### config.mk
export PLATFORM = ihp-sg13g2
export DESIGN_NAME = latency_meter
export DESIGN_NICKNAME = d
export VERILOG_FILES = /design/src/rtl/latency_meter_pkg.sv /design/src/rtl/latency_meter_ch.sv /design/src/rtl/latency_meter.sv
export SDC_FILE = /design/constraint.sdc
export NUM_CORES = 1
export LEC_CHECK = 0
export ABC_AREA = 1
export ABC_CLOCK_PERIOD_IN_PS = 2000
export BUFFER_PORTS_ARGS = -buffer_cell sg13g2_buf_4
export CAP_MARGIN = 20
export CORE_ASPECT_RATIO = 1.1
export CORE_MARGIN = 20
export CORE_UTILIZATION = 55
export CTS_CLUSTER_DIAMETER = 40
export CTS_CLUSTER_SIZE = 8
export DETAILED_ROUTE_END_ITERATION = 10
export PLACE_DENSITY = 0.74
export SKIP_LAST_GASP = 1
export SLEW_MARGIN = 20
export SYNTH_ARGS = -nofsm -noshare
export SYNTH_HDL_FRONTEND = slang
export SYNTH_SLANG_ARGS = --single-unit
### constraint.sdc
create_clock -name clk_i -period 2 [get_ports clk_i]
set_input_delay 0.1 -clock clk_i [delete_from_list [all_inputs] [get_ports clk_i]]
set_output_delay 0.1 -clock clk_i [all_outputs]
set_load 0.02 [all_outputs]
### src/rtl/latency_meter_pkg.sv
// Shared definitions for the latency meter: channel state encoding and default parameters.
package latency_meter_pkg;

    localparam int unsigned DEF_N_CH    = 2;
    localparam int unsigned DEF_CNT_W   = 16;
    localparam int unsigned DEF_TIMEOUT = 1000;

    localparam logic [1:0] ST_IDLE  = 2'd0;
    localparam logic [1:0] ST_ARMED = 2'd1;
    localparam logic [1:0] ST_DONE  = 2'd2;

    typedef enum logic [1:0] {
        IDLE  = ST_IDLE,
        ARMED = ST_ARMED,
        DONE  = ST_DONE
    } ch_state_t;

endpackage

### src/rtl/latency_meter_ch.sv
// One measurement channel: counts cycles from a kick to the next rising edge of sig, or gives up at TIMEOUT.
module latency_meter_ch
    import latency_meter_pkg::*;
#(
    parameter int unsigned CNT_W   = DEF_CNT_W,
    parameter int unsigned TIMEOUT = DEF_TIMEOUT
) (
    input  logic             clk,
    input  logic             rst,
    input  logic             kick,
    input  logic             sig,
    output logic [CNT_W-1:0] meas,
    output logic             valid,
    output logic             timeout,
    output logic             busy
);

    if (TIMEOUT == 0 || 64'(TIMEOUT) > ((64'd1 << CNT_W) - 64'd1)) begin : g_bad_timeout
        $error("latency_meter_ch: TIMEOUT must be in 1..2**CNT_W-1");
    end

    localparam logic [CNT_W-1:0] TMO = CNT_W'(TIMEOUT);

    ch_state_t        state;
    logic [CNT_W-1:0] cnt;
    logic [CNT_W-1:0] cnt_next;
    logic             sig_q;
    logic             rise;

    assign cnt_next = cnt + 1'b1;
    assign rise     = sig & ~sig_q;
    assign busy     = (state == ARMED);

    always_ff @(posedge clk or posedge rst) begin
        if (rst) begin
            state   <= IDLE;
            cnt     <= '0;
            meas    <= '0;
            valid   <= 1'b0;
            timeout <= 1'b0;
            sig_q   <= 1'b0;
        end else begin
            sig_q <= sig;
            // kick takes priority over any rise or timeout seen on the same edge
            if (kick) begin
                state   <= ARMED;
                cnt     <= '0;
                valid   <= 1'b0;
                timeout <= 1'b0;
            end else if (state == ARMED) begin
                if (rise) begin
                    meas  <= cnt_next;
                    valid <= 1'b1;
                    state <= DONE;
                end else if (cnt_next == TMO) begin
                    meas    <= TMO;
                    timeout <= 1'b1;
                    state   <= IDLE;
                end else begin
                    cnt <= cnt_next;
                end
            end
        end
    end

endmodule

### src/rtl/latency_meter.sv
// Multi-channel kick-to-rise latency meter; N_CH independent channels with packed outputs.
module latency_meter
    import latency_meter_pkg::*;
#(
    parameter int unsigned N_CH    = DEF_N_CH,
    parameter int unsigned CNT_W   = DEF_CNT_W,
    parameter int unsigned TIMEOUT = DEF_TIMEOUT
) (
    input  logic                  clk_i,
    input  logic                  rst_i,
    input  logic [N_CH-1:0]       kick_i,
    input  logic [N_CH-1:0]       sig_i,
    output logic [N_CH*CNT_W-1:0] meas_o,
    output logic [N_CH-1:0]       valid_o,
    output logic [N_CH-1:0]       timeout_o,
    output logic [N_CH-1:0]       busy_o
);

    if (N_CH < 1 || N_CH > 32) begin : g_bad_n_ch
        $error("latency_meter: N_CH must be in 1..32");
    end

    for (genvar g = 0; g < N_CH; g++) begin : g_ch
        latency_meter_ch #(
            .CNT_W   (CNT_W),
            .TIMEOUT (TIMEOUT)
        ) u_ch (
            .clk     (clk_i),
            .rst     (rst_i),
            .kick    (kick_i[g]),
            .sig     (sig_i[g]),
            .meas    (meas_o[g*CNT_W +: CNT_W]),
            .valid   (valid_o[g]),
            .timeout (timeout_o[g]),
            .busy    (busy_o[g])
        );
    end

endmodule

# Yosys cells after proc, flatten, opt, wreduce, memory -nomap -nowiden
# Cells that the tools add are included.
[op_classes] addsub=2 eq_ne=8 mux=34 bitwise=6 reduce_logical=20
[ops] op="$mux 16" n=12
[ops] op="$add 16x1->16 const B" n=2
[ops] op="$eq 16x10->1 const B" n=2
[ops] op="$reduce_and 3->1" n=6
[ops] op="$mux 2" n=8
[ops] op="$reduce_bool 2->1" n=8
[ops] op="$mux 1" n=14
[ops] op="$ne 2x2->1 const B" n=4
[ops] op="$reduce_and 2->1" n=4
[ops] op="$reduce_bool 3->1" n=2
[ops] op="$eq 2x1->1 const B" n=2
[ops] op="$not 1->1" n=4
[ops] op="$and 1x1->1" n=2
[word_totals] reg_bits=74 in_bits=6 output_inout_bits=38 elab_cells=82

# Logic depth before layout (Yosys ltp)
# Gate-level depths: netlist of the first run.
[logic_depth] depth_word=6 depth_mapped=18 ltp_nobuf=17

# Modules after synthesis
# Synthesis of the first run repeated with hierarchy kept, for this count alone.
[unflattened] hier_cells=488 hier_area_um2=7210.4
[modules_own_cells] module="latency_meter_ch" n_inst=2 cells_each=244 area_per_inst_um2=3605.2 seq_area_each_um2=1812.6

# Worst setup path before layout of the first run
# Ideal clock, no wire load.
[synth_path] path_type="register to register" startpoint="register g_ch[1].u_ch.cnt[0]" endpoint="register g_ch[1].u_ch.cnt[0]" arrival_ns=1.729 required_time_ns=1.882 slack_ns=0.152 stages_incl_launch_ff=18 n_path_buf=1 cell_sequence="dfrbpq_1 -> nand2_2 -> nor2b_2 -> nand2_2 -> nor2_2 -> nand3_1 -> nor3_2 -> nand4_1 -> nor2b_2 -> xor2_1 -> inv_2 -> nand2_2 -> nand2_2 -> nand2_2 -> nand2_2 -> buf_8 -> nand2_2 -> nand2_2"
[synth_via] elab_chain_len=5 word_cells_on_any_way=8 cone_classes="add/sub (1); eq/ne (2); mux (4); reduce/logical (1)"
[synth_lines] element="start: declaration" line_no="latency_meter_ch.sv:25" text="logic [CNT_W-1:0] cnt;"
[synth_lines] element="start signal: assignment" line_no="latency_meter_ch.sv:60" text="cnt <= cnt_next;"
[synth_lines] element="$add 16x1->16 *" line_no="latency_meter_ch.sv:30" text="assign cnt_next = cnt + 1'b1;"
[synth_lines] element="branches (longest 4 deep; another with $eq 16x10->1)"
# Every way passes the cells marked *. The select of a mux whose other input is x is not followed.
# A chain may end at the register's enable or synchronous reset.

# Final worst setup path of the first run
[layout_path] startpoint="register g_ch[0].u_ch.cnt[0]" endpoint="register g_ch[0].u_ch.cnt[5]"
[layout_via] elab_chain_len=5 word_cells_on_any_way=8 cone_classes="add/sub (1); eq/ne (2); mux (4); reduce/logical (1)"
[layout_lines] element="start: declaration" line_no="latency_meter_ch.sv:25"
[layout_lines] element="start signal: assignment" line_no="latency_meter_ch.sv:60"
[layout_lines] element="$add 16x1->16 *" line_no="latency_meter_ch.sv:30"
[layout_lines] element="branches (longest 4 deep; another with $eq 16x10->1)"
# Marked as above.

==> out/metrics.sh, run 1 <==
MULTI_INPUT_COMBINATIONAL_CELL_AREA_UM2=2900
CTS_BUFFERS=17
YS_TYPES=24
YS.WARNINGS.COUNT=1
POST_SYNTH_MOST_FREQUENT_CELLS='135 x sg13g2_nand2_1, 74 x sg13g2_dfrbpq_1, 42 x sg13g2_inv_1'
DIE_X_UM=147
YOSYSTOPAREACELL='sg13g2_dfrbpq_1'
NETLIST_TOP_CELLS_AREA='sg13g2_dfrbpq_1 52%, sg13g2_nand2_1 14%, sg13g2_nand3_1 5.2%'
GRT_MAX_DEGREE=17
CLOCK_TREE.ROOT_CELL='sg13g2_buf_4'
GRT_FIRST_PASS_WIRELENGTH_MM=20.2
GRT_SETUP_UNREPAIRED='true'
DETAIL_ROUTE.VIAS_PER_CELL=5.84
POST_SYN_AREA_PER_CELL_UM2=15.0
TRITONCTS_NUM_SINKS=74
SYNTH_CELLS=465
CLKSLEWWORSTSETUPHOLDPATHS_NS=0.03
FINISH.NET_COUNT=589
AREA.GROWTH.SYNTH_TO_FINAL_PCT=22.6
MAX_CAP_VIOLATIONS=0
FINAL-MAX-SLEW-VIOLATION-COUNT=0
FINAL.PERIOD_UTILIZATION_PCT=94.1
LAYOUT.FILLER_CELLS=585
WL_PER_CELL_UM=21.9
WORST_SKEW_LATE_LATENCY_NS=0.34
METAL3_LENGTH_MM=4.66
SYNTH.TOP_CELL.AREA_SHARE_PCT=52.0
TIMING.CLOCK.SKEW_NS=0.00385
DP_WORST_SETUP_SLACK_NS=0.0611
LEAKAGEPOWER_nW=276
SETUP_CRIT_END_KIND='flop'
PLACEDINSTANCEAREA_UM2=7870
DRT-TOTAL-WL_MM=12.8
DRT-INITIAL-DRC-COUNT=272
SYNTH.FF_LATCH_COUNT=74
FINAL_AREA_UM2=8550
GRT_RESOURCE_USAGE_TOTAL_PCT=7.74
YS_DOMINANT_REG_CELL='sg13g2_dfrbpq_1'
WORST-ENDPOINT-ARRIVAL_NS=2.10
SYNTH-SEQ-AREA-SHARE_PCT=52.0
ROUTED-VIA-COUNT=3428
RUN_STATUS='finished with violations'
POSTROUTEANTENNANETS=0
GRT_PASS1_VIAS=3203
CTS.PATH.MAX_BUFFERS=2
DESIGN.DIE.AREA_UM2=23300
FINAL_UTIL_PCT=70.4
MAX_FREQ_GHz=0.532
FINAL_CRITICAL_PATH_SETUP_SLACK_NS=0.119
CORE_AREA_UM2=12100
IRDROPWORSTVDD_mV=6.75
OVERFLOW=0
REPORT.FINAL.SETUP_VIOL=0
WL_METAL2_MM=7.39
CRIT_PATH_FREQUENT_CELL='sg13g2_nand2_1'
SYN_AREA_UM2=6980
YOSYSMOSTFREQUENTCELL='sg13g2_nand2_1'
WORSTSETUPPATHTYPE='flop to flop'
ANTENNA-DIODE-COUNT=0
CRIT_CHAIN='nand2_1, nor3_2, nand4_1, buf_2, nor3_2, nand4_1, xnor2_1, nor2_1, nand2_1, nor2_1, nand2_2, nand2_2, buf_8, nand3_1, nand2_1'
PLACE_CONGESTION=0.468
REQUIRED_NS=2.21
FLOORPLAN.DIE.HEIGHT_UM=158
WORST_SETUP_PATH_START_KIND='flop'
ANTENNA_FOUND_INITIAL=0
SYN_NETS=471
CTS_TREE='built'
NUM_ROWS=30
CTS.HTREE.LEVELS=4
POWER_DENSITY_nW_PER_UM2=422
PLACED_CELLS_INCL_TAPS=541
CRIT_PATH_MAX_INCR_DELAY_NS=0.20
DRTPASS1ITERATIONS=4
COUNT_OF_BOUNDARY_I_O_PINS=44
FINALHOLDVIOLCOUNT=0
CRITPATHMAXFANOUT=8
RRSETUPSLACK_NS=0.12
RELSLEWSLACK_PCT=86.1
PORTBUFFERS=43
DPL.HPWL_MM=9.75
TAPCELL.INSERTED=0
METAL4ROUTEDLENGTH_UM=765
HP-CLASS='input pin to flop'
CP_SLOWEST_CELL='sg13g2_dfrbpq_2'
FINAL.HOLD.WORST_SLACK_NS=0.0731
DRIVE_GT1_SHARE_PCT=21.5
INSTANCES_NO_FILL=587
FF_LATCH_AREA_UM2=3640
POST-ROUTE-DRC-COUNT=0
MIN_TCLK_POST_ROUTE_NS=1.88
NUMBER_OF_MAX_FANOUT_VIOLATIONS_IN_THE_FINAL_REPORT=1
FAILED_CHECKS='max-fanout violations'
WORSTMARGINPINSLEW_NS=0.348
EFFECTIVE_UTILIZATION_AT_FLOORPLAN_PCT=57.5
## per-layer routing
layer	track usage, %	part of all wire, %	up-vias
Metal2	22.8	58	1493
Metal5	0	0.20	-
Metal4	0	6.0	3
Metal1	-	-	1796
Metal3	9.94	36	136
## path summary, 6_finish.rpt
check / startpoint / end / depth (start not counted)
min in group asynchronous: rst_i / g_ch[0].u_ch.cnt[0]$_DFFE_PP0P_ / 2
min reg2reg: g_ch[1].u_ch.meas[6]$_DFFE_PP0P_ / g_ch[1].u_ch.meas[6]$_DFFE_PP0P_ / 2
min: kick_i[0] / g_ch[0].u_ch.state[0]$_DFFE_PP0P_ / 3
max in group asynchronous: rst_i / g_ch[1].u_ch.meas[10]$_DFFE_PP0P_ / 5
max reg2reg: g_ch[0].u_ch.cnt[0]$_DFFE_PP0P_ / g_ch[0].u_ch.cnt[5]$_DFFE_PP0P_ / 15
max: g_ch[0].u_ch.cnt[0]$_DFFE_PP0P_ / g_ch[0].u_ch.cnt[5]$_DFFE_PP0P_ / 15
## registers in the layout (all words and copies together) (netlist names)
name / flops
g_ch.u_ch.timeout: 2
g_ch.u_ch.cnt: 32
g_ch.u_ch.state: 4
g_ch.u_ch.meas: 32
g_ch.u_ch.sig_q: 2
g_ch.u_ch.valid: 2
## cells by family after synthesis
kind of cell	synth area share, %
AO/OA/AOI/OAI	2.21
XOR/XNOR	3.33
buffers and inverters	6.45
flip-flops	52.0
AND/OR/NAND/NOR	36.0
## cell type report
class                      count  area share, %
sequential                    74           42.5
multi-input combinational    324           34.0
timing repair buffer         123           15.7
clock buffer                  17           4.58
inverter                      43           2.78
clock inverter                 6          0.382
## power by group
part           internal, W  total, W  switching [W]
Clock             0.000612   0.00101       0.000400
Combinational     0.000183  0.000411       0.000228
Sequential         0.00215   0.00219      0.0000449
## through the flow
step           power (W)  setup TNS [ns]
6_report         0.00361               0
3_5_place_dp     0.00260               0
3_3_place_gp     0.00260               0
4_1_cts          0.00361               0
2_1_floorplan    0.00241               0
5_1_grt          0.00374           -1.42
## critical path, delay by kind of cell (launching register included)
family	cells	cell delay, ns
buffers and inverters	2	0.22
and+or+nand+nor	12	1.18
DFF	1	0.20
xor gates and xnor gates	1	0.17
## timing repair
action                                 in CTS  in global routing
gates resized for setup                     0                 16
hold buffers                                2                  1
endpoints found under the hold margin       2                  1
setup endpoints to repair                   0                 61
setup buffers                               0                 20
## cell usage in the layout, fill, tap and decap left out, types with 3 or more instances in the layout
cell type             synthesis  final
sg13g2_nor2b_1                7      7
sg13g2_buf_8                  2     21
sg13g2_xnor2_1               12     12
sg13g2_dlygate4sd3_1          0      3
sg13g2_buf_2                  4     10
sg13g2_nand2_1              135    134
sg13g2_nand2b_1               6      6
sg13g2_o21ai_1                3      3
sg13g2_nor2_1                26     26
sg13g2_inv_1                 42     47
sg13g2_nand4_1               31     31
sg13g2_nand2_2               30     31
sg13g2_a21oi_1               10     10
sg13g2_dfrbpq_1              74     67
sg13g2_nor3_2                 5      5
sg13g2_nor3_1                 7      7
sg13g2_buf_4                  0     46
sg13g2_buf_1                 18     60
sg13g2_dfrbpq_2               0      7
sg13g2_nand3_1               40     40
sg13g2_xor2_1                 4      4
(Power assumes the default switching activity.)
==> run 2: changes to the inputs <==
CORE_MARGIN = 35   (was 20)
CORE_UTILIZATION = 45   (was 55)
PLACE_DENSITY = 0.62   (was 0.74)
==> run 2 against run 1 <==
- clock-buffer cell count did not move
- sequential power is essentially flat
- worst hold slack lost 0.057 ns
- the flow still finishes with violations (max-fanout violations)
- critical path depth down 2
- register-to-register slack lost 0.02 ns
- clock skew rose by 0.0045 ns
- global-route usage fell by 2.8 points
- sequential share of layout area decreased by 0.39 points
- final cell count shrank 0.85%
- setup slack lost 0.022 ns
- highest routed layer unchanged
- wire length up 6.9%
==> out/metrics.sh, run 2 (synthesis gave the netlist of run 1 again) <==
RUN_STATUS='finished with violations'  # unchanged
FAILED_CHECKS='max-fanout violations'  # unchanged
RRSETUPSLACK_NS=0.1  # was 0.12 ns
DIE_X_UM=189  # was 147 µm
CP_SLOWEST_CELL='sg13g2_nand4_1'  # was sg13g2_dfrbpq_2
GRT_FIRST_PASS_WIRELENGTH_MM=21.5  # was 20.2 mm
MAX_CAP_VIOLATIONS=0  # unchanged
CRITPATHBUFINV=1  # was 2
FINAL_CELL_MIX='114 x sg13g2_nand2_1, 70 x sg13g2_dfrbpq_1, 57 x sg13g2_buf_1'  # was 134 x sg13g2_nand2_1, 67 x sg13g2_dfrbpq_1, 60 x sg13g2_buf_1
CTS.HTREE.LEVELS=4  # unchanged
EFFECTIVE_UTILIZATION_AT_FLOORPLAN_PCT=47.2  # was 57.5%
PLACEDINSTANCEAREA_UM2=7880  # was 7870 µm²
CRIT_CHAIN='nand3_1, nor3_2, nand4_1, nor3_2, nand4_1, nor3_2, xnor2_1, nand2_2, nand2_2, nand2_2, buf_8, nand2_2, nand2_1'  # was nand2_1, nor3_2, nand4_1, buf_2, nor3_2, nand4_1, xnor2_1, nor2_1, nand2_1, nor2_1, nand2_2, nand2_2, buf_8, nand3_1, nand2_1
CRIT_PATH_FREQUENT_CELL='sg13g2_nand2_2'  # was sg13g2_nand2_1
FLOORPLAN.DIE.HEIGHT_UM=201  # was 158 µm
METAL4ROUTEDLENGTH_UM=530  # was 765 µm
MAX_FREQ_GHz=0.525  # was 0.532 GHz
FIN_TOTAL_PWR_W=0.00364  # was 0.00361 W
LAYOUT_TOP_REGISTERS='g_ch.u_ch.cnt x32, g_ch.u_ch.meas x32, g_ch.u_ch.state x4'  # unchanged
WL_METAL2_MM=8.11  # was 7.39 mm
TAPCELL.INSERTED=0  # unchanged
GRT_MAX_DEGREE=17  # unchanged
POWER_DENSITY_nW_PER_UM2=423  # was 422 nW/µm²
COUNT_OF_BOUNDARY_I_O_PINS=44  # unchanged
DETAIL_ROUTE.VIAS_PER_CELL=5.84  # about the same
DRT-INITIAL-DRC-COUNT=154  # was 272
DPL.HPWL_MM=10.8  # was 9.75 mm
REPORT.FINAL.SETUP_VIOL=0  # unchanged
CPLARGESTDELAYFAMILY='simple AND/OR/NAND/NOR gates'  # unchanged
CTS_BUFFERS=17  # unchanged
REG2REG_DEPTH=13  # was 15
LEAKAGEPOWER_nW=434  # was 276 nW
MIN_TCLK_POST_ROUTE_NS=1.90  # was 1.88 ns
AREA.GROWTH.SYNTH_TO_FINAL_PCT=23.5  # was 22.6%
WORSTSETUPPATHTYPE='flop to flop'  # unchanged
CRIT_PATH_MAX_INCR_DELAY_NS=0.22  # was 0.20 ns
CLKSLEWWORSTSETUPHOLDPATHS_NS=0.03  # about the same
CP_NUM_CELLS=13  # was 15
HP-CLASS='input pin to flop'  # unchanged
RELSLEWSLACK_PCT=88.5  # was 86.1%
FINAL.PERIOD_UTILIZATION_PCT=95.2  # was 94.1%
DESIGN.DIE.AREA_UM2=37900  # was 23,300 µm²
WORSTMARGINPINSLEW_NS=0.287  # was 0.348 ns
FINAL-MAX-SLEW-VIOLATION-COUNT=0  # unchanged
ANTENNA-DIODE-COUNT=0  # unchanged
WORST_SETUP_PATH_START_KIND='flop'  # unchanged
FINALHOLDVIOLCOUNT=0  # unchanged
PORTBUFFERS=43  # unchanged
DRIVE_GT1_SHARE_PCT=24.7  # was 21.5%
CTS.PATH.MAX_BUFFERS=2  # unchanged
TRITONCTS_NUM_SINKS=74  # unchanged
DRTPASS1ITERATIONS=4  # unchanged
WORST_SKEW_LATE_LATENCY_NS=0.34  # about the same
REQUIRED_NS=2.22  # was 2.21 ns
R2R_START='g_ch[0].u_ch.cnt[1]$_DFFE_PP0P_'  # was g_ch[0].u_ch.cnt[0]$_DFFE_PP0P_
PLACED_CELLS_INCL_TAPS=544  # was 541
INSTANCES_NO_FILL=582  # was 587
FINAL_UTIL_PCT=58.3  # was 70.4%
IRDROPWORSTVDD_mV=6.13  # was 6.75 mV
NUMBER_OF_MAX_FANOUT_VIOLATIONS_IN_THE_FINAL_REPORT=1  # unchanged
FINAL_AREA_UM2=8620  # was 8550 µm²
POST-ROUTE-DRC-COUNT=0  # unchanged
DRT-TOTAL-WL_MM=13.7  # was 12.8 mm
CRITPATHMAXFANOUT=7  # was 8
METAL3_LENGTH_MM=5.08  # was 4.66 mm
SETUP_CRIT_END_KIND='flop'  # unchanged
ROUTED-VIA-COUNT=3397  # was 3,428
CTS_TREE='built'  # unchanged
GRT_SETUP_UNREPAIRED='true'  # unchanged
NUM_ROWS=33  # was 30
CRITPATHCAPTURE='g_ch[0].u_ch.meas[2]$_DFFE_PP0P_'  # was g_ch[0].u_ch.cnt[5]$_DFFE_PP0P_
FINAL_COMMON_CELL='sg13g2_nand2_1'  # unchanged
GRT_RESOURCE_USAGE_TOTAL_PCT=4.94  # was 7.74%
WORST_R2R_ENDPOINT='g_ch[0].u_ch.meas[2]$_DFFE_PP0P_'  # was g_ch[0].u_ch.cnt[5]$_DFFE_PP0P_
CORE_AREA_UM2=14800  # was 12,100 µm²
POSTROUTEANTENNANETS=0  # unchanged
GRT_PASS1_VIAS=3330  # was 3,203
CLOCK_TREE.ROOT_CELL='sg13g2_buf_4'  # unchanged
WL_PER_CELL_UM=23.6  # was 21.9 µm
FINISH.NET_COUNT=584  # was 589
ANTENNA_FOUND_INITIAL=0  # unchanged
TIMING.CLOCK.SKEW_NS=0.00833  # was 0.00385 ns
WORST-ENDPOINT-ARRIVAL_NS=2.13  # was 2.10 ns
STARTPOINT='g_ch[0].u_ch.cnt[1]$_DFFE_PP0P_'  # was g_ch[0].u_ch.cnt[0]$_DFFE_PP0P_
OVERFLOW=0  # unchanged
PLACE_CONGESTION=0.503  # was 0.468
run 2: per-layer routing:
layer / track usage [%] / part of all wire (%) / vias up
Metal5: 0 / 0.044 / -
Metal4: 0 / 3.9 / 2
Metal2: 13.9 / 59 / 1526
Metal3: 6.72 / 37 / 80
Metal1: - / - / 1789
run 2: layout make-up:
class                      count  area, µm²
fill                         831       6170
sequential                    74       3630
multi-input combinational    324       2990
timing repair buffer         118       1330
clock buffer                  17        392
inverter                      43        238
clock inverter                 6       32.7
run 2: per-stage QoR:
stage / setup WS [ns] / setup TNS (ns) / hold slack, ns
after global routing: -0.0638 / -1.19 / 0.00144
after floorplan: 0.152 / 0 / 0.132
final: 0.0966 / 0 / 0.0164
after detailed placement: 0.0746 / 0 / 0.197
after CTS: 0.0532 / 0 / 0.00210
after global placement: 0.162 / 0 / 0.196
run 2: worst min-delay path by stage:
| stage | slack [ns] | start | to | cells after the start |
|---|---|---|---|---|
| detailed placement | 0.20 | sig_i[0] | g_ch[0].u_ch.sig_q$_DFF_PP0_ | 1 |
| floorplan | 0.13 | sig_i[0] | g_ch[0].u_ch.sig_q$_DFF_PP0_ | 0 |
| finish | 0.02 | kick_i[1] | g_ch[1].u_ch.cnt[5]$_DFFE_PP0P_ | 4 |
| CTS | 0.002 | kick_i[1] | g_ch[1].u_ch.cnt[5]$_DFFE_PP0P_ | 4 |
| global route | 0.001 | kick_i[1] | g_ch[1].u_ch.cnt[5]$_DFFE_PP0P_ | 4 |
| global placement | 0.20 | sig_i[0] | g_ch[0].u_ch.sig_q$_DFF_PP0_ | 1 |
run 2: where the power goes:
group          switching, W  internal (W)  total, W
sequential        0.0000538       0.00214   0.00220
clock              0.000407      0.000612   0.00102
combinational      0.000237      0.000189  0.000426
total              0.000698       0.00295   0.00364
run 2: worst register-to-register path, stage by stage (launching register included):
cell             delay [ns]
sg13g2_dfrbpq_2        0.20
sg13g2_nand3_1         0.12
sg13g2_nor3_2          0.12
sg13g2_nand4_1         0.19
sg13g2_nor3_2          0.14
sg13g2_nand4_1         0.22
sg13g2_nor3_2          0.18
sg13g2_xnor2_1         0.16
sg13g2_nand2_2         0.11
sg13g2_nand2_2         0.05
sg13g2_nand2_2         0.09
sg13g2_buf_8           0.12
sg13g2_nand2_2         0.04
sg13g2_nand2_1         0.04
run 2: what timing repair did:
item / in CTS / in global routing
hold endpoints to repair: 7 / 0
setup buffers: 0 / 12
gates resized for setup: 0 / 45
hold buffers: 3 / 0
setup endpoints to repair: 0 / 62
==> run 3: changes to the inputs <==
CORE_ASPECT_RATIO = 1.75   (was 1.1)
==> run 3 against run 2 <==
- die area rose by 1.8%
- critical path type unchanged
- sequential cell count stayed put
- clock-buffer cell count unchanged
- the flow still finishes with violations (max-fanout violations)
- register-to-register slack about the same
- worst hold slack improved by 0.050 ns
- clock skew increased by 0.0052 ns
==> out/metrics.sh, run 3 (synthesis gave the netlist of run 1 again) <==
GRT_SETUP_UNREPAIRED='true'  # unchanged
CP_NUM_CELLS=14  # was 13
CRITPATHMAXFANOUT=6  # was 7
GRT_MAX_DEGREE=17  # unchanged
DETAIL_ROUTE.VIAS_PER_CELL=5.71  # was 5.84
IRDROPWORSTVDD_mV=4.34  # was 6.13 mV
MULTI_INPUT_COMBINATIONAL_CELL_AREA_UM2=2940  # was 2990 µm²
TAPCELL.INSERTED=0  # unchanged
CPLARGESTDELAYFAMILY='simple AND/OR/NAND/NOR gates'  # unchanged
POSTROUTEANTENNANETS=0  # unchanged
SETUP_CRIT_END_KIND='flop'  # unchanged
ANTENNA_FOUND_INITIAL=0  # unchanged
FINAL_CELL_MIX='129 x sg13g2_nand2_1, 68 x sg13g2_dfrbpq_1, 65 x sg13g2_buf_1'  # was 114 x sg13g2_nand2_1, 70 x sg13g2_dfrbpq_1, 57 x sg13g2_buf_1
HP-CLASS='input pin to flop'  # unchanged
LAYOUT_TOP_REGISTERS='g_ch.u_ch.cnt x32, g_ch.u_ch.meas x32, g_ch.u_ch.state x4'  # unchanged
FINAL-MAX-SLEW-VIOLATION-COUNT=0  # unchanged
RELSLEWSLACK_PCT=86.4  # was 88.5%
CTS.HTREE.LEVELS=4  # unchanged
WORST_R2R_ENDPOINT='g_ch[0].u_ch.cnt[6]$_DFFE_PP0P_'  # was g_ch[0].u_ch.meas[2]$_DFFE_PP0P_
TIMING.CLOCK.SKEW_NS=0.0135  # was 0.00833 ns
FIN_TOTAL_PWR_W=0.00431  # was 0.00364 W
ROUTED-VIA-COUNT=3401  # was 3,397
MAX_FREQ_GHz=0.526  # was 0.525 GHz
DESIGN.DIE.AREA_UM2=38500  # was 37,900 µm²
FINALHOLDVIOLCOUNT=0  # unchanged
CTS.PATH.MAX_BUFFERS=2  # unchanged
WORSTMARGINPINSLEW_NS=0.341  # was 0.287 ns
LAYOUT.FILLER_CELLS=804  # was 831
MIN_TCLK_POST_ROUTE_NS=1.90  # about the same
RUN_STATUS='finished with violations'  # unchanged
WORST-ENDPOINT-ARRIVAL_NS=2.07  # was 2.13 ns
DRTPASS1ITERATIONS=4  # unchanged
TRITONCTS_NUM_SINKS=74  # unchanged
EFFECTIVE_UTILIZATION_AT_FLOORPLAN_PCT=46.7  # was 47.2%
WORST_SETUP_PATH_START_KIND='flop'  # unchanged
NUMBER_OF_MAX_FANOUT_VIOLATIONS_IN_THE_FINAL_REPORT=1  # unchanged
CRIT_PATH_MAX_INCR_DELAY_NS=0.21  # was 0.22 ns
PLACED_CELLS_INCL_TAPS=550  # was 544
CRITPATHBUFINV=2  # was 1
FLOORPLAN.DIE.HEIGHT_UM=235  # was 201 µm
REQUIRED_NS=2.17  # was 2.22 ns
INSTANCES_NO_FILL=596  # was 582
CTS_BUFFERS=17  # unchanged
MAX_CAP_VIOLATIONS=0  # unchanged
DPL.HPWL_MM=11.6  # was 10.8 mm
DRT-TOTAL-WL_MM=14.5  # was 13.7 mm
POST-ROUTE-DRC-COUNT=0  # unchanged
ANTENNA-DIODE-COUNT=0  # unchanged
FINAL_CRITICAL_PATH_SETUP_SLACK_NS=0.0997  # was 0.0966 ns
STARTPOINT='g_ch[0].u_ch.cnt[0]$_DFFE_PP0P_'  # was g_ch[0].u_ch.cnt[1]$_DFFE_PP0P_
CRIT_CHAIN='nand3_1, nor3_2, nand4_1, nor3_2, nand4_1, buf_2, nor2_1, nor2_1, nor2_1, nor2_2, nand2_2, buf_1, nand4_1, nand2_1'  # was nand3_1, nor3_2, nand4_1, nor3_2, nand4_1, nor3_2, xnor2_1, nand2_2, nand2_2, nand2_2, buf_8, nand2_2, nand2_1
GRT_RESOURCE_USAGE_TOTAL_PCT=5.18  # was 4.94%
CRITPATHCAPTURE='g_ch[0].u_ch.cnt[6]$_DFFE_PP0P_'  # was g_ch[0].u_ch.meas[2]$_DFFE_PP0P_
NUM_ROWS=42  # was 33
DRIVE_GT1_SHARE_PCT=23.0  # was 24.7%
PORTBUFFERS=43  # unchanged
FF_LATCH_AREA_UM2=3640  # was 3630 µm²
WL_PER_CELL_UM=24.4  # was 23.6 µm
GRT_FIRST_PASS_WIRELENGTH_MM=21.9  # was 21.5 mm
DP_WORST_SETUP_SLACK_NS=0.0692  # was 0.0746 ns
FINAL_AREA_UM2=9010  # was 8620 µm²
POWER_DENSITY_nW_PER_UM2=478  # was 423 nW/µm²
CTS_TREE='built'  # unchanged
CLOCK_TREE.ROOT_CELL='sg13g2_buf_8'  # was sg13g2_buf_4
REG2REG_DEPTH=14  # was 13
WORST_SKEW_LATE_LATENCY_NS=0.30  # was 0.34 ns
CORE_AREA_UM2=14900  # was 14,800 µm²
DIE_X_UM=164  # was 189 µm
DRT-INITIAL-DRC-COUNT=164  # was 154
R2R_START='g_ch[0].u_ch.cnt[0]$_DFFE_PP0P_'  # was g_ch[0].u_ch.cnt[1]$_DFFE_PP0P_
CLKSLEWWORSTSETUPHOLDPATHS_NS=0.03  # about the same
FAILED_CHECKS='max-fanout violations'  # unchanged
FIN_TNS_SETUP_NS=0  # unchanged
WORSTSETUPPATHTYPE='flop to flop'  # unchanged
CP_SLOWEST_CELL='sg13g2_dfrbpq_2'  # was sg13g2_nand4_1
FINAL_COMMON_CELL='sg13g2_nand2_1'  # unchanged
FINAL.PERIOD_UTILIZATION_PCT=95.0  # was 95.2%
FINISH.NET_COUNT=598  # was 584
LEAKAGEPOWER_nW=430  # was 434 nW
PLACEDINSTANCEAREA_UM2=7930  # was 7880 µm²
OVERFLOW=0  # unchanged
REPORT.FINAL.SETUP_VIOL=0  # unchanged
COUNT_OF_BOUNDARY_I_O_PINS=44  # unchanged
AREA.GROWTH.SYNTH_TO_FINAL_PCT=29.2  # was 23.5%
PLACE_CONGESTION=0.497  # was 0.503
GRT_PASS1_VIAS=3284  # was 3,330
RRSETUPSLACK_NS=0.1  # about the same
-- run 3: cell types whose count changed in the layout (fill, tap and decap cells not counted), moves of 2 or more --
cell,before,now
sg13g2_buf_1,57,65
sg13g2_buf_16,0,16
sg13g2_buf_2,7,12
sg13g2_buf_4,45,48
sg13g2_buf_8,23,5
sg13g2_dfrbpq_1,70,68
sg13g2_dfrbpq_2,4,6
sg13g2_nand2_1,114,129
sg13g2_nand2_2,51,36
-- run 3: worst min-delay path by stage --
stage / start / endpoint / slack (ns) / cells after the start
floorplan: sig_i[0] / g_ch[0].u_ch.sig_q$_DFF_PP0_ / 0.13 / 0
global route: kick_i[1] / g_ch[1].u_ch.cnt[3]$_DFFE_PP0P_ / 0.05 / 4
finish: kick_i[1] / g_ch[1].u_ch.cnt[3]$_DFFE_PP0P_ / 0.07 / 4
detailed placement: sig_i[0] / g_ch[0].u_ch.sig_q$_DFF_PP0_ / 0.20 / 1
CTS: kick_i[1] / g_ch[1].u_ch.cnt[3]$_DFFE_PP0P_ / 0.05 / 4
global placement: sig_i[0] / g_ch[0].u_ch.sig_q$_DFF_PP0_ / 0.20 / 1
-- run 3: layer usage --
layer / vias to the layer above / global-route usage [%] / wire length (µm)
Metal5: - / 0 / 0
Metal3: 71 / 7.16 / 5440
Metal4: 0 / 0 / 496
Metal1: 1813 / - / -
Metal2: 1517 / 14.3 / 8600
-- run 3: area by class of cell --
class / count / area share (%)
sequential: 74 / 40.3
multi-input combinational: 324 / 32.6
timing repair buffer: 132 / 15.8
clock buffer: 17 / 8.31
inverter: 43 / 2.64
clock inverter: 6 / 0.362
-- run 3: power breakdown --
group / switching, W / internal, W / total, W
clock network: 0.000494 / 0.00120 / 0.00170
logic: 0.000238 / 0.000179 / 0.000417
registers: 0.0000459 / 0.00215 / 0.00219
-- run 3: stage by stage --
| stage | hold WS (ns) | utilization, % |
|---|---|---|
| after floorplan | 0.132 | - |
| after global placement | 0.198 | 53.1 |
| after detailed placement | 0.198 | 53.1 |
| after CTS | 0.0499 | 58.7 |
| after global routing | 0.0516 | 60.3 |
| final | 0.0665 | 60.3 |
-- run 3: worst register-to-register path, stage by stage, from the launching register on --
cell and delay (ns):
sg13g2_dfrbpq_2 0.21, sg13g2_nand3_1 0.14, sg13g2_nor3_2 0.12, sg13g2_nand4_1 0.17, sg13g2_nor3_2 0.14, sg13g2_nand4_1 0.14
sg13g2_buf_2 0.12, sg13g2_nor2_1 0.08, sg13g2_nor2_1 0.05, sg13g2_nor2_1 0.14, sg13g2_nor2_2 0.07, sg13g2_nand2_2 0.06
sg13g2_buf_1 0.15, sg13g2_nand4_1 0.13, sg13g2_nand2_1 0.06
-- run 3: what timing repair did --
item                                   in CTS  in global routing
endpoints found under the hold margin       3                  0
setup buffers                               0                 20
hold buffers                                3                  0
gates resized for setup                     0                 26
setup endpoints to repair                   0                 49
